File: config.mk
export PLATFORM = asap7
export DESIGN_NAME = line_fetch_engine
export DESIGN_NICKNAME = d
export VERILOG_FILES = /design/src/rtl/cache_pkg.sv /design/src/rtl/line_fetch_engine.sv
export SDC_FILE = /design/constraint.sdc
export NUM_CORES = 1
export LEC_CHECK = 0
export BUFFER_PORTS_ARGS = -buffer_cell BUFx4_ASAP7_75t_R
export CORE_UTILIZATION = 45
export CORNER = TC
export DETAILED_ROUTE_END_ITERATION = 10
export HOLD_SLACK_MARGIN = 2.0
export PLACE_DENSITY = 0.81
export SLEW_MARGIN = 20
export SYNTH_ARGS = -nofsm -noshare
export SYNTH_HDL_FRONTEND = slang
export SYNTH_SLANG_ARGS = --single-unit
File: constraint.sdc
# times in ps, capacitances in fF
create_clock -name clk -period 725 [get_ports clk]
set_clock_uncertainty 10 [all_clocks]
set_input_delay 36.25 -clock clk [delete_from_list [all_inputs] [get_ports clk]]
set_output_delay 36.25 -clock clk [all_outputs]
set_load 2 [all_outputs]
File: src/rtl/cache_pkg.sv
// Shared definitions for the cache line fetch path: fetch engine states,
// fetch command encodings and the memory write priority used by fills.
package cache_pkg;

  typedef enum logic [2:0] {
    IDLE      = 3'd0,
    WB_RD     = 3'd1,
    WB_WR     = 3'd2,
    FILL_REQ  = 3'd3,
    FILL_DATA = 3'd4,
    FILL_WR   = 3'd5,
    DONE      = 3'd6
  } fetch_state_e;

  localparam logic [1:0] FETCH_NOP     = 2'b00;
  localparam logic [1:0] FETCH_FILL    = 2'b01;
  localparam logic [1:0] FETCH_WB_FILL = 2'b10;

  localparam logic [1:0] WPRI_FILL = 2'b10;
  localparam logic [1:0] WPRI_NONE = 2'b00;

endpackage

File: src/rtl/line_fetch_engine.sv
// Line fetch engine: moves one cache line between the local line memory and
// the downstream bus. An optional writeback of the victim line is done word by
// word first, then the new line is fetched word by word into the same slot.
module line_fetch_engine
  import cache_pkg::*;
#(
  parameter int addr_width = 32,
  parameter int list_depth = 4,
  parameter int data_width = 32,
  parameter int list_width = 32
) (
  input  logic                                              clk,
  input  logic                                              rst_n,
  input  logic                                              fetch_req,
  output logic                                              fetch_gnt,
  input  logic [1:0]                                        fetch_cmd,
  input  logic [$clog2(list_depth)-1:0]                     fetch_tag,
  input  logic [addr_width-1:0]                             fetch_addr,
  input  logic [addr_width-1:0]                             fetch_addr_pre,
  output logic                                              fetch_done,
  output logic                                              mem_ren,
  output logic [$clog2(list_depth)+$clog2(list_width)-1:0]  mem_raddr,
  input  logic [data_width-1:0]                             mem_rdata,
  output logic                                              mem_wen,
  input  logic                                              mem_wready,
  output logic [$clog2(list_depth)+$clog2(list_width)-1:0]  mem_waddr,
  output logic [data_width-1:0]                             mem_wdata,
  output logic [1:0]                                        mem_wpri,
  output logic                                              bus_rd_req,
  input  logic                                              bus_rd_gnt,
  output logic [addr_width-1:0]                             bus_rd_addr,
  input  logic                                              bus_rd_valid,
  input  logic [data_width-1:0]                             bus_rd_data,
  output logic                                              bus_wr_req,
  input  logic                                              bus_wr_gnt,
  output logic [addr_width-1:0]                             bus_wr_addr,
  output logic [data_width-1:0]                             bus_wr_data
);

  localparam int TAG_W = $clog2(list_depth);
  localparam int CNT_W = $clog2(list_width);
  localparam int BYTES = data_width / 8;
  localparam logic [CNT_W-1:0] CNT_LAST = CNT_W'(list_width - 1);

  fetch_state_e            state_q;
  logic [1:0]              cmd_q;
  logic [TAG_W-1:0]        tag_q;
  logic [addr_width-1:0]   fillAddr_q;
  logic [addr_width-1:0]   victimAddr_q;
  logic [CNT_W-1:0]        cnt_q;
  logic [data_width-1:0]   wbWord_q;
  logic [data_width-1:0]   fillWord_q;
  logic                    wbFirst_q;
  logic [addr_width-1:0]   byteOff;
  logic [data_width-1:0]   wbWord;

  // Byte offset of the current word within the line; wraps naturally with the address width.
  assign byteOff = addr_width'(cnt_q) * addr_width'(BYTES);

  // The line memory word arrives in the first writeback-write cycle, so it is passed through
  // directly then and the captured copy is used while the bus keeps us waiting.
  assign wbWord = wbFirst_q ? mem_rdata : wbWord_q;

  // Output decode from the registered state; everything idles at zero outside its own state.
  always_comb begin
    fetch_gnt   = rst_n && (state_q == IDLE);
    fetch_done  = (state_q == DONE);
    mem_ren     = (state_q == WB_RD);
    mem_raddr   = (state_q == WB_RD) ? {tag_q, cnt_q} : '0;
    mem_wen     = (state_q == FILL_WR);
    mem_waddr   = (state_q == FILL_WR) ? {tag_q, cnt_q} : '0;
    mem_wdata   = (state_q == FILL_WR) ? fillWord_q : '0;
    mem_wpri    = (state_q == FILL_WR) ? WPRI_FILL : WPRI_NONE;
    bus_rd_req  = (state_q == FILL_REQ);
    bus_rd_addr = (state_q == FILL_REQ) ? fillAddr_q + byteOff : '0;
    bus_wr_req  = (state_q == WB_WR);
    bus_wr_addr = (state_q == WB_WR) ? victimAddr_q + byteOff : '0;
    bus_wr_data = (state_q == WB_WR) ? wbWord : '0;
  end

  // Fetch sequencer: accepts a command, walks the victim line out, then walks the new line in.
  always_ff @(posedge clk or negedge rst_n) begin
    if (!rst_n) begin
      state_q      <= IDLE;
      cmd_q        <= '0;
      tag_q        <= '0;
      fillAddr_q   <= '0;
      victimAddr_q <= '0;
      cnt_q        <= '0;
      wbWord_q     <= '0;
      fillWord_q   <= '0;
      wbFirst_q    <= 1'b0;
    end else begin
      case (state_q)
        IDLE: begin
          if (fetch_req) begin
            cmd_q        <= fetch_cmd;
            tag_q        <= fetch_tag;
            fillAddr_q   <= fetch_addr;
            victimAddr_q <= fetch_addr_pre;
            cnt_q        <= '0;
            case (fetch_cmd)
              FETCH_WB_FILL: state_q <= WB_RD;
              FETCH_NOP:     state_q <= DONE;
              default:       state_q <= FILL_REQ;
            endcase
          end
        end
        WB_RD: begin
          wbFirst_q <= 1'b1;
          state_q   <= WB_WR;
        end
        WB_WR: begin
          if (wbFirst_q) begin
            wbWord_q  <= mem_rdata;
            wbFirst_q <= 1'b0;
          end
          if (bus_wr_gnt) begin
            wbFirst_q <= 1'b0;
            if (cnt_q == CNT_LAST) begin
              cnt_q   <= '0;
              state_q <= (cmd_q == FETCH_WB_FILL) ? FILL_REQ : DONE;
            end else begin
              cnt_q   <= cnt_q + 1'b1;
              state_q <= WB_RD;
            end
          end
        end
        FILL_REQ: begin
          if (bus_rd_gnt) state_q <= FILL_DATA;
        end
        FILL_DATA: begin
          if (bus_rd_valid) begin
            fillWord_q <= bus_rd_data;
            state_q    <= FILL_WR;
          end
        end
        FILL_WR: begin
          if (mem_wready) begin
            if (cnt_q == CNT_LAST) begin
              state_q <= DONE;
            end else begin
              cnt_q   <= cnt_q + 1'b1;
              state_q <= FILL_REQ;
            end
          end
        end
        DONE: begin
          state_q <= IDLE;
        end
        default: begin
          state_q <= IDLE;
        end
      endcase
    end
  end

endmodule

# == Yosys cells after proc, flatten, opt, wreduce, memory -nomap -nowiden ==
# Cells that the tools add are included.
# totals
reg_bits,141
latchBits,0
ramBits,0
romBits,0
input_bits,139
out_inout_bits,150
wordCells,61
memories,0
# op_classes
addsub,3
n_mul,0
div,0
magnitude_cmp,0
n_eq_ne,15
shift,0
muxes,25
n_bitwise,0
reduce_logical,9
# op_table
op,n
$mux W32,5
$add A32 B7 Y32,2
$mux W5,5
$mux W3,8
$pmux W3 S6,1
$pmux W5 S3,1
$mux W7,2
$reduce_and A5 Y1,2
$eq A3 B3 Y1 const B,3
$eq A3 B2 Y1 const B,2
$ne A2 B1 Y1 const B,3
$ne A2 B2 Y1 const B,3
$pmux W3 S2,1
$add A5 B1 Y5 const B,1
$eq A5 B5 Y1 const B,1
$eq A2 B2 Y1 const B,2
$reduce_and A2 Y1,2
$eq A3 B1 Y1 const B,1
$logic_not A3 Y1,1
$reduce_bool A3 Y1,1
$logic_not A2 Y1,1
$mux W2,1
$pmux W1 S2,1
$reduce_bool A2 Y1,1
$logic_and A1 B1 Y1,1

# == Logic depth before layout (Yosys ltp) ==
# Gate-level depths: netlist (run 1).
# logic_depth
depth_word,5
ltp_mapped,9
ltp_nobuf,7

# == Worst setup path after synthesis (run 1) ==
# No wires, ideal clock.
# synth_path
path_type,reg-to-output
startpoint,register cnt_q[1]
endpoint,output port bus_rd_addr[24]
arrival_ps,326.7
t_required_ps,678.8
setup_slack_ps,352.1
stages_incl_launch_ff,9
path_buffers,1
cell_sequence,DFFASRHQNx1 > BUFx6f > INVx1 > FAx1 > MAJx2 > OA22x2 > OR3x1 > OR4x1 > AO21x1
# synth_between
elab_chain_cells,2
# synth_lines
item,line_no,rtl
from (decl),line_fetch_engine.sv:50,logic [CNT_W-1:0] cnt_q;
from (signal assigned),line_fetch_engine.sv:124,cnt_q <= cnt_q + 1'b1;
from (signal assigned),line_fetch_engine.sv:143,cnt_q <= cnt_q + 1'b1;
$add A32 B7 Y32,line_fetch_engine.sv:75,bus_rd_addr = (state_q == FILL_REQ) ? fillAddr_q + byteOff : '0;
$mux W32,line_fetch_engine.sv:75,
to (decl),line_fetch_engine.sv:31,"output logic [addr_width-1:0] bus_rd_addr,"
# No other way between the ends.

# == Final worst setup path (run 1) ==
# layout_path
startpoint,register cnt_q[4]
endpoint,output port bus_wr_addr[17]
# layout_between
elab_chain_cells,2
# layout_lines
item,line_no,rtl
$add A32 B7 Y32,line_fetch_engine.sv:77,bus_wr_addr = (state_q == WB_WR) ? victimAddr_q + byteOff : '0;
$mux W32,line_fetch_engine.sv:77,
to (decl),line_fetch_engine.sv:36,"output logic [addr_width-1:0] bus_wr_addr,"
# No other way between the ends.

==> run metrics, run 1 <==
status=complete, no violations; WP data arrival=just over 500 ps; Slew headroom=0.200; Async SR Flop Fraction=1.00; clock tree buffer depth=2; switching share of total power=0.404; most frequent cells in the layout=BUFx2 (323), BUFx4 (288), AO21x1 (143); routed wl M3=around 2.0 mm; routed vias=13300; Hold Path Sink=wbWord_q[15]$_DFFE_PN0P_; Crit. End Element=output port; P_leak=167 nW; worst-skew pair later-pin latency=85 ps; WL per Instance=around 2.1 um; Initial Util=0.456; synthesized cell area=roughly 140 um2; sequential power share=0.327; post-synth top area cell=DFFASRHQNx1; flop and latch count out of synthesis=141; RR Startpoint=state_q[1]$_DFFE_PN0P_; Core Box Area=~300 um2; Starting DRT DRC Count=around 330; CTS clock-pin slew for the worst setup and hold paths=about 15 ps; DRT Pass-1 Iters=4; HP Start=mem_rdata[15]; most common cell after layout, fill and taps aside=BUFx2; Hold Crit Class=in2reg; Seq. cell area=about 53 um2; Util after Layout=0.665; vias in the first global route=~12000; Primary FF master, synth=DFFASRHQNx1; Final Setup Violations=0; Root Driver=BUFx4; fraction of layout cells with a size suffix above 1=0.464; period utilization=0.777; MaxCap Viol Count=0; CTS tree=done; ranking of synthesized cells by area=DFFASRHQNx1 (39%), AO21x1 (9.1%), NOR2x1 (7.7%); reg2reg end=cnt_q[2]$_DFFE_PN0P_; DRT Wirelength=roughly 4.0 mm; Req. time, crit path=approximately 680 ps; remaining antenna violation count after routing=0; Reg2Reg Setup Slack=214 ps; post-synthesis cell type count=40; H-Tree Depth=4; standard-cell rows=64; setup TNS=0 ps; Seq/Total Area, Yosys=0.390; Comb pwr share=0.533; largest net degree at the start of global routing=between 70 and 80; area of the multi-input gates=between 70 and 80 um2; postcts setup bufs=0; gr usage total=0.125; Psw=0.638 mW; IO Port Bufs=287; first-pass GRT wire length=a little over 6 mm; n_diodes=0; Setup CP Type=reg2out; Least-Margin Pin Slew=256 ps; total CTS buffers=17; Final #Nets=~1900; Vias per Instance=approximately 7; Synth top area share=0.390; PD cells=7900 nW/um2; M4 WL=~550 um; RSZ-0062 raised after global routing=false; I/O pins=roughly 290; HPWL Detailed=about 2.6 mm; Max Freq=~1.8 GHz; fillers=1420; hold path depth=4; die height=around 19 um; DRC=0; Register-to-Register Path Depth=6; Syn Area/Cell=0.130 um2; DIE AREA=~380 um2; total power=approximately 1.6 mW; crit path max fanout=14; Startpoint Class=register; routability cong.=0.564; fin crit period=between 500 and 600 ps; fin. max-slew vios=0; P_int=0.941 mW; peak supply drop=roughly 3.4 mV; number of clock sinks=141; YS warnings=1; Post-Syn Instances=roughly 1100; Die W=between 15 and 20 um; GRT overflow=0; clock share of power=0.141; Area Overhead vs Synth=45.9%; wire length on M2=approximately 1.3 mm; Hold Fails Final Rpt=0
==> power by group through the flow <==
stage               combinational, mW  sequential, mW  clock [mW]
finish                          0.841           0.516       0.222
global route                    0.874           0.523       0.229
CTS                             0.818           0.512       0.222
detailed placement              0.758           0.516           0
global placement                0.748           0.513           0
floorplan                       0.633           0.486           0
==> layout make-up <==
cell class	instances	share of cell area
inverters	85	0.0190
flip-flops and latches	141	0.267
well taps	128	0.0187
clock buffers	22	0.0215
clock inverters	9	0.00350
repair buffers	624	0.273
tie cells	142	0.0311
multi-input cells	741	0.366
==> state kept, by name, indices dropped and copies added (netlist names) <==
name,count
victimAddr_q,32
fillAddr_q,32
cnt_q,5
cmd_q,2
fillWord_q,32
state_q,3
wbWord_q,32
wbFirst_q,1
tag_q,2
==> timing repair <==
| action | 4_1_cts | 5_1_grt |
|---|---|---|
| hold endpoints to repair | 171 | 20 |
| hold buffers | 303 | 20 |
| resized for setup | 0 | 0 |
==> metal layers <==
metal | part of all wire | track usage
M4 | 0.14 | 0.0487
M2 | 0.32 | 0.271
M3 | 0.50 | 0.248
M6 | 0 | 0
M5 | 0.049 | 0.0430
M7 | 0 | 0
==> worst max-delay path, stage by stage (launching register included) <==
cell         delay [ps]
DFFASRHQNx1         116
XNOR2x2              54
OR5x1                64
AO21x1               69
OR4x1                56
OA211x2              40
BUFx4                30
==> cell usage after synthesis (all sizes together) (13+ instances only) <==
cell	number
INV	85
XNOR2	18
NOR2	120
OR3	49
AO21	152
AOI21	13
BUF	81
DFFASRHQN	141
AND2	73
AND3	32
OR4	27
OA21	22
AND4	71
OAI21	54
NAND2	41
==> worst max-delay path by stage <==
stage	startpoint	end	slack (ps)	cells past startpoint
after floorplan	cnt_q[1]$_DFFE_PN0P_	bus_rd_addr[24]	352	8
after global placement	state_q[1]$_DFFE_PN0P_	cnt_q[2]$_DFFE_PN0P_	212	6
after detailed placement	state_q[1]$_DFFE_PN0P_	cnt_q[2]$_DFFE_PN0P_	207	6
after CTS	state_q[2]$_DFFE_PN0P_	bus_rd_addr[24]	161	6
after global routing	cnt_q[4]$_DFFE_PN0P_	bus_wr_addr[17]	146	6
final	cnt_q[4]$_DFFE_PN0P_	bus_wr_addr[17]	162	6
==> cell families (layout without fill, tap and decap cells) <==
logic type / Yosys count / count (layout) / synth area share
compound gates: 267 / 267 / 0.200
simple gates: 444 / 444 / 0.300
other cells: 2 / 142 / 0.000639
buf+inv: 166 / 740 / 0.0746
flops: 141 / 141 / 0.390
fa+ha+maj: 7 / 7 / 0.00777
xor+xnor: 23 / 23 / 0.0269
==> stage by stage <==
stage | setup slack, ps | area (um2) | hold slack [ps] | std cells
floorplan | 352 | 143 | 5.09 | 1190
global placement | 212 | 171 | 47.4 | 1534
detailed placement | 207 | 171 | 46.8 | 1534
CTS | 161 | 198 | 2.37 | 1868
global route | 146 | 200 | 2.00 | 1892
finish | 162 | 200 | 7.47 | 1892
Power figures use the tool's default switching activity.
==> run 2: changes to the inputs <==
ABC_AREA = 1   (was not set)
PLACE_DENSITY = 0.83   (was 0.81)
clock period = 490 ps   (was 725 ps; I/O delays follow)
==> run 2 against run 1 <==
Setup slack got worse by 140 ps. First-iteration DRC count fell by 22%. Non-clock buffer count rose by 18. Die area rose by 5.7%. Combinational power rose by 61%. Flip-flop and latch count did not move. Area after synthesis rose by 6.3%. Via count fell by 0.47%. Total power rose by 53%. Largest cell class unchanged. Design area rose by 5.9%.
==> run metrics, run 2 <==
ranking of synthesized cells by area=DFFASRHQNx1 (37%), NOR2x1 (9.5%), AO21x1 (7.8%) (was DFFASRHQNx1 (39%), AO21x1 (9.1%), NOR2x1 (7.7%)); Final Setup Violations=0 (unchanged); Synth top area share=0.367 (was 0.390); Final #Nets=2039 (was 1893); flop and latch count out of synthesis=141 (unchanged); DIE AREA=400 um2 (was 378 um2); P_leak=180 nW (was 167 nW); die height=20.0 um (was 19.4 um); routed vias=13200 (was 13300); Die W=20.0 um (was 19.4 um); Area Overhead vs Synth=45.4% (was 45.9%); crit-path max cell delay=106 ps (was 116 ps); most frequent cells in the layout=BUFx2 (338), BUFx4 (288), NOR2x1 (158) (was BUFx2 (323), BUFx4 (288), AO21x1 (143)); final instance area=212 um2 (was 200 um2); post-synthesis cell type count=36 (was 40); peak supply drop=3.56 mV (was 3.43 mV); dpl ws=106 ps (was 207 ps); worst-skew pair later-pin latency=85 ps (about the same); Setup CP Type=reg2out (unchanged); routability cong.=0.579 (was 0.564); Crit. End Element=output port (unchanged); crit path max fanout=12 (was 14); remaining antenna violation count after routing=0 (unchanged); standard-cell rows=66 (was 64); RSZ-0062 raised after global routing=true (was false); WL per Instance=1.91 um (was 2.14 um); crit path launch=cnt_q[2]$_DFFE_PN0P_ (was cnt_q[4]$_DFFE_PN0P_); GRT overflow=0 (unchanged); HPWL Detailed=2.78 mm (was 2.56 mm); Post-Syn Instances=1159 (was 1050); post-synth top area cell=DFFASRHQNx1 (unchanged); Vias per Instance=6.46 (was 7.01); MaxCap Viol Count=0 (unchanged); DRT Pass-1 Iters=4 (unchanged); Least-Margin Pin Slew=256 ps (about the same); DRT Wirelength=3.90 mm (was 4.04 mm); I/O pins=289 (unchanged); n_diodes=0 (unchanged); cell-by-cell listing of the critical path=NOR2x1, INVx1, OAI21x1, NAND2x1, AOI21x1, INVx3, OAI21x1, AOI21x1, BUFx4 (was XNOR2x2, OR5x1, AO21x1, OR4x1, OA211x2, BUFx4); first-pass GRT wire length=6.21 mm (was 6.13 mm); Syn Area/Cell=0.126 um2 (was 0.130 um2); Max Freq=about 2.1 GHz; largest net degree at the start of global routing=94 (was 77); Starting DRT DRC Count=255 (was 326); H-Tree Depth=4 (unchanged); RR Startpoint=state_q[2]$_DFFE_PN0P_ (was state_q[1]$_DFFE_PN0P_); Hold Crit Class=in2reg (unchanged); fraction of layout cells with a size suffix above 1=0.444 (was 0.464); Initial Util=0.456 (about the same); Startpoint Class=register (unchanged); reg2reg end=fillAddr_q[0]$_DFFE_PN0P_ (was cnt_q[2]$_DFFE_PN0P_); period utilization=0.963; IO Port Bufs=287 (unchanged); synth cell count leaders=NOR2x1 (158), DFFASRHQNx1 (141), INVx1 (137), AO21x1 (129), NAND2x1 (113) (was AO21x1 (143), DFFASRHQNx1 (141), NOR2x1 (120), INVx1 (83), AND2x2 (73)); setup TNS=0 ps (unchanged); gr usage total=0.119 (was 0.125); number of clock sinks=141 (unchanged); Async SR Flop Fraction=1.00 (unchanged); Slew headroom=0.201 (was 0.200); total CTS buffers=17 (unchanged); CP max stage cell=DFFASRHQNx1 (unchanged); fin crit period=472 ps; WP data arrival=437 ps (was 517 ps); Final WS setup=18.3 ps (was 162 ps); Reg2Reg Setup Slack=116 ps (was 214 ps); Core Box Area=319 um2 (was 300 um2); clock tree buffer depth=2 (unchanged); synthesized cell area=146 um2 (was 137 um2); Cell Area, Placed=181 um2 (was 171 um2); Util after Layout=0.663 (was 0.665); most common cell after layout, fill and taps aside=BUFx2 (unchanged); Seq/Total Area, Yosys=0.367 (was 0.390); Root Driver=BUFx4 (unchanged); YS warnings=1 (unchanged); PD cells=11400 nW/um2 (was 7900 nW/um2); fin. max-slew vios=0 (unchanged); vias in the first global route=12800 (was 12100); Hold Fails Final Rpt=0 (unchanged); most frequent cell after synthesis=NOR2x1 (was AO21x1); DRC=0 (unchanged); Req. time, crit path=456 ps (was 679 ps); status=complete, no violations (unchanged); Primary FF master, synth=DFFASRHQNx1 (unchanged); Bufs and invs on worst path=3 (was 1); Worst path depth=9 (was 6); Worst Setup EP=bus_wr_addr[27] (was bus_wr_addr[17]); CTS clock-pin slew for the worst setup and hold paths=19 ps (was 15 ps); CP top delay family=flip-flops (was simple AND/OR/NAND/NOR gates); Register-to-Register Path Depth=6 (unchanged); CTS tree=done (unchanged); WHS=8.64 ps (was 7.47 ps)
## run 2: changes by cell type after synthesis, sizes merged, moves of 12 or more
| cell | change |
|---|---|
| OA21 | +46 |
| AO21 | -23 |
| OR3 | -44 |
| INV | +59 |
| BUF | -19 |
| OR5 | -12 |
| NAND3 | +30 |
| OR4 | -19 |
| AND4 | -68 |
| AOI21 | +34 |
| AND3 | +48 |
| NOR2 | +46 |
| NAND2 | +76 |
| XNOR2 | -12 |
## run 2: cell type report
class | count | area [um2]
fillers | 1595 | 108
multi-input cells | 810 | 80.7
repair buffers | 642 | 55.8
flip-flops and latches | 141 | 53.5
inverters | 144 | 6.46
tie cells | 142 | 6.21
well taps | 132 | 3.85
clock buffers | 18 | 3.54
clock inverters | 14 | 1.78
## run 2: metrics by stage
stage          total power, mW  instances
2_1_floorplan             1.69       1299
3_3_place_gp              1.94       1668
3_5_place_dp              1.96       1668
4_1_cts                   2.41       2033
5_1_grt                   2.50       2043
6_report                  2.42       2043
## run 2: worst min-delay path, delay by kind of cell
family	cells	cell delay [ps]
AO/OA/AOI/OAI	1	19
buffers and inverters	3	57
AND/OR/NAND/NOR	1	17
## run 2: worst min path at each step
| stage | from | to | slack, ps | depth (start not counted) |
|---|---|---|---|---|
| floorplan | rst_n | cmd_q[0]$_DFFE_PN0P_ | -7 | 0 |
| global placement | rst_n | victimAddr_q[19]$_DFFE_PN0P_ | 38 | 1 |
| detailed placement | rst_n | victimAddr_q[16]$_DFFE_PN0P_ | 38 | 1 |
| CTS | fetch_addr_pre[11] | victimAddr_q[11]$_DFFE_PN0P_ | 2 | 5 |
| global route | fetch_addr_pre[20] | victimAddr_q[20]$_DFFE_PN0P_ | 2 | 5 |
| finish | fetch_addr_pre[20] | victimAddr_q[20]$_DFFE_PN0P_ | 9 | 5 |
## run 2: metal layers
metal | GRT usage | up-vias | wire length [um]
M7 | 0 | - | 0
M6 | 0 | 0 | 0
M5 | 0.0443 | 0 | 211
M4 | 0.0310 | 218 | 346
M3 | 0.261 | 848 | 2060
M2 | 0.242 | 7063 | 1290
M1 | - | 5063 | -
## run 2: power breakdown
| group | switching (mW) | leakage (nW) | total, mW | internal [mW] |
|---|---|---|---|---|
| logic | 0.683 | 148 | 1.35 | 0.665 |
| registers | 0.182 | 24.8 | 0.748 | 0.566 |
| clock network | 0.157 | 6.92 | 0.322 | 0.165 |
## run 2: cell families after synthesis
family	after synthesis	synth area share
buf+inv	206	0.0782
other cells	2	0.000601
compound gates	304	0.213
xor+xnor	21	0.0235
flops	141	0.367
fa+ha+maj	2	0.00280
simple gates	483	0.315
## run 2: what timing repair did
action,CTS,global route
setup endpoints to repair,0,5
hold buffers,333,5
hold endpoints to repair,183,18
setup buffers,0,5
gates resized for setup,0,0
==> run 3: changes to the inputs <==
PLACE_DENSITY = 0.73   (was 0.83)
==> run 3 against run 2 <==
Count of clock-buffer cells in the layout is 7 higher. Via count down 0.43%. Routed wire length is 1.0% lower. Critical path type unchanged. Largest cell class unchanged.
==> run metrics, run 3 (synthesized netlist as in run 2, its figures left out) <==
GRT overflow=0 (unchanged); number of clock sinks=141 (unchanged); first-pass GRT wire length=6.15 mm (was 6.21 mm); Slew headroom=0.218 (was 0.201); Setup CP Type=reg2out (unchanged); DRT Wirelength=3.87 mm (was 3.90 mm); Final Setup Violations=0 (unchanged); fin crit period=470 ps (was 472 ps); Vias per Instance=6.38 (was 6.46); dpl ws=99.3 ps (was 106 ps); switching share of total power=0.411 (was 0.423); DIE AREA=400 um2 (unchanged); DRT Pass-1 Iters=6 (was 4); Root Driver=BUFx4 (unchanged); Area Overhead vs Synth=46.3% (was 45.4%); GR Layer Usage M3=0.252 (was 0.261); most frequent cells in the layout=BUFx2 (346), BUFx4 (288), NOR2x1 (158) (was BUFx2 (338), BUFx4 (288), NOR2x1 (158)); Least-Margin Pin Slew=250 ps (was 256 ps); M4 Track Usage GR=0.0321 (was 0.0310); worst-skew pair later-pin latency=87 ps (was 85 ps); largest net degree at the start of global routing=83 (was 94); setup TNS=0 ps (unchanged); M4 WL=335 um (was 346 um); clock tree buffer depth=2 (unchanged); DRC=0 (unchanged); Crit. End Element=output port (unchanged); P_int=1.43 mW (was 1.40 mW); n_diodes=0 (unchanged); H-Tree Depth=4 (unchanged); fin. max-slew vios=0 (unchanged); routed wl M3=1.98 mm (was 2.06 mm); Hold Crit Class=in2reg (unchanged); WP data arrival=436 ps (was 437 ps); Req. time, crit path=456 ps (about the same); die height=20.0 um (unchanged); crit-path max cell delay=60 ps (was 106 ps); Psw=1.00 mW (was 1.02 mW); peak supply drop=4.11 mV (was 3.56 mV); P_leak=183 nW (was 180 nW); HPWL Detailed=2.69 mm (was 2.78 mm); period utilization=0.960 (was 0.963); CTS tree=done (unchanged); routability cong.=0.564 (was 0.579); WL per Instance=1.88 um (was 1.91 um); I/O pins=289 (unchanged); Reg2Reg Setup Slack=98 ps (was 116 ps); Max Freq=2.13 GHz (was 2.12 GHz); Comb pwr share=0.555 (was 0.557); fraction of layout cells with a size suffix above 1=0.449 (was 0.444); clock share of power=0.138 (was 0.133); global routing's busiest layer=M3 (unchanged); PD cells=11400 nW/um2 (about the same); routed vias=13100 (was 13200); MaxCap Viol Count=0 (unchanged); most common cell after layout, fill and taps aside=BUFx2 (unchanged); status=complete, no violations (unchanged); Initial Util=0.456 (unchanged); cell-by-cell listing of the critical path=INVx1, FAx1, INVx1, NAND3x1, NOR2x1, OAI21x1, BUFx6f, OAI21x1, AOI21x1, BUFx4 (was NOR2x1, INVx1, OAI21x1, NAND2x1, AOI21x1, INVx3, OAI21x1, AOI21x1, BUFx4); gr usage total=0.118 (was 0.119); Core Box Area=319 um2 (unchanged); Startpoint Class=register (unchanged); RSZ-0062 raised after global routing=false (was true); Starting DRT DRC Count=267 (was 255); Final #Nets=2054 (was 2039); total CTS buffers=17 (unchanged); Hold Fails Final Rpt=0 (unchanged); vias in the first global route=12600 (was 12800); Final WS setup=19.8 ps (was 18.3 ps); IO Port Bufs=287 (unchanged); CP max stage cell=DFFASRHQNx1 (unchanged); M2 track demand over resource=0.251 (was 0.242); sequential power share=0.307 (was 0.309); standard-cell rows=66 (unchanged); wire length on M2=1.37 mm (was 1.29 mm); fillers=1661 (was 1595); remaining antenna violation count after routing=0 (unchanged); Die W=20.0 um (unchanged); crit path max fanout=6 (was 12); CTS clock-pin slew for the worst setup and hold paths=16 ps (was 19 ps)
==> run 3: cell types whose count changed in the layout (fill, tap and decap cells not counted), sizes merged <==
cell / delta
BUF: +22
CKINVDC: -2
INV: -5
==> run 3: path summary, 6_finish.rpt <==
check	startpoint	to	cells past startpoint
max	cnt_q[1]$_DFFE_PN0P_	bus_rd_addr[20]	10
min	fetch_addr_pre[3]	victimAddr_q[3]$_DFFE_PN0P_	5
max reg2reg	state_q[2]$_DFFE_PN0P_	fillAddr_q[2]$_DFFE_PN0P_	6
max in group asynchronous	rst_n	fillAddr_q[1]$_DFFE_PN0P_	5
min reg2reg	cmd_q[0]$_DFFE_PN0P_	cmd_q[0]$_DFFE_PN0P_	2
min in group asynchronous	rst_n	fillWord_q[6]$_DFFE_PN0P_	5
==> run 3: per-stage QoR <==
step	instances	area, um2	hold WS [ps]	utilization	power (mW)
after floorplan	1299	152	-6.66	-	1.69
after global placement	1669	181	48.3	0.568	1.95
after detailed placement	1669	181	48.5	0.568	1.96
after CTS	2042	211	1.08	0.662	2.43
after global routing	2058	213	2.22	0.667	2.53
final	2058	213	5.43	0.667	2.44
==> run 3: area by class of cell <==
| type | instances | area (um2) | share of cell area |
|---|---|---|---|
| sequential | 141 | 53.5 | 0.251 |
| tie | 142 | 6.21 | 0.0292 |
| timing repair buffer | 657 | 57.2 | 0.268 |
| inverter | 144 | 6.46 | 0.0303 |
| clock buffer | 25 | 4.58 | 0.0215 |
| multi-input combinational | 810 | 80.7 | 0.379 |
| clock inverter | 7 | 0.598 | 0.00281 |
| tap | 132 | 3.85 | 0.0181 |
==> run 3: per-layer routing <==
metal  vias to the layer above  share of wire
M1                        5091              -
M2                        7031           0.35
M3                         811           0.51
M4                         202          0.087
M5                           0          0.045
M6                           0              0
M7                           -              0
==> run 3: repair_timing <==
item,CTS,global route
endpoints found under the hold margin,194,3
endpoints found under the setup margin,0,8
hold buffers,341,3
setup buffers,0,13
==> run 3: worst max-delay path, delay by kind of cell (launching register included) <==
family	cells	cell delay (ps)
DFF	1	60
AOI/OAI and AO/OA	3	58
adders and majority gates	1	49
buffers and inverters	4	120
and+or+nand+nor	2	58
==> run 3: power groups by stage <==
stage | combinational (mW) | clock [mW] | sequential (mW)
4_1_cts | 1.34 | 0.342 | 0.748
3_3_place_gp | 1.20 | 0 | 0.751
2_1_floorplan | 0.974 | 0 | 0.717
3_5_place_dp | 1.21 | 0 | 0.753
6_report | 1.35 | 0.337 | 0.747
5_1_grt | 1.42 | 0.350 | 0.758
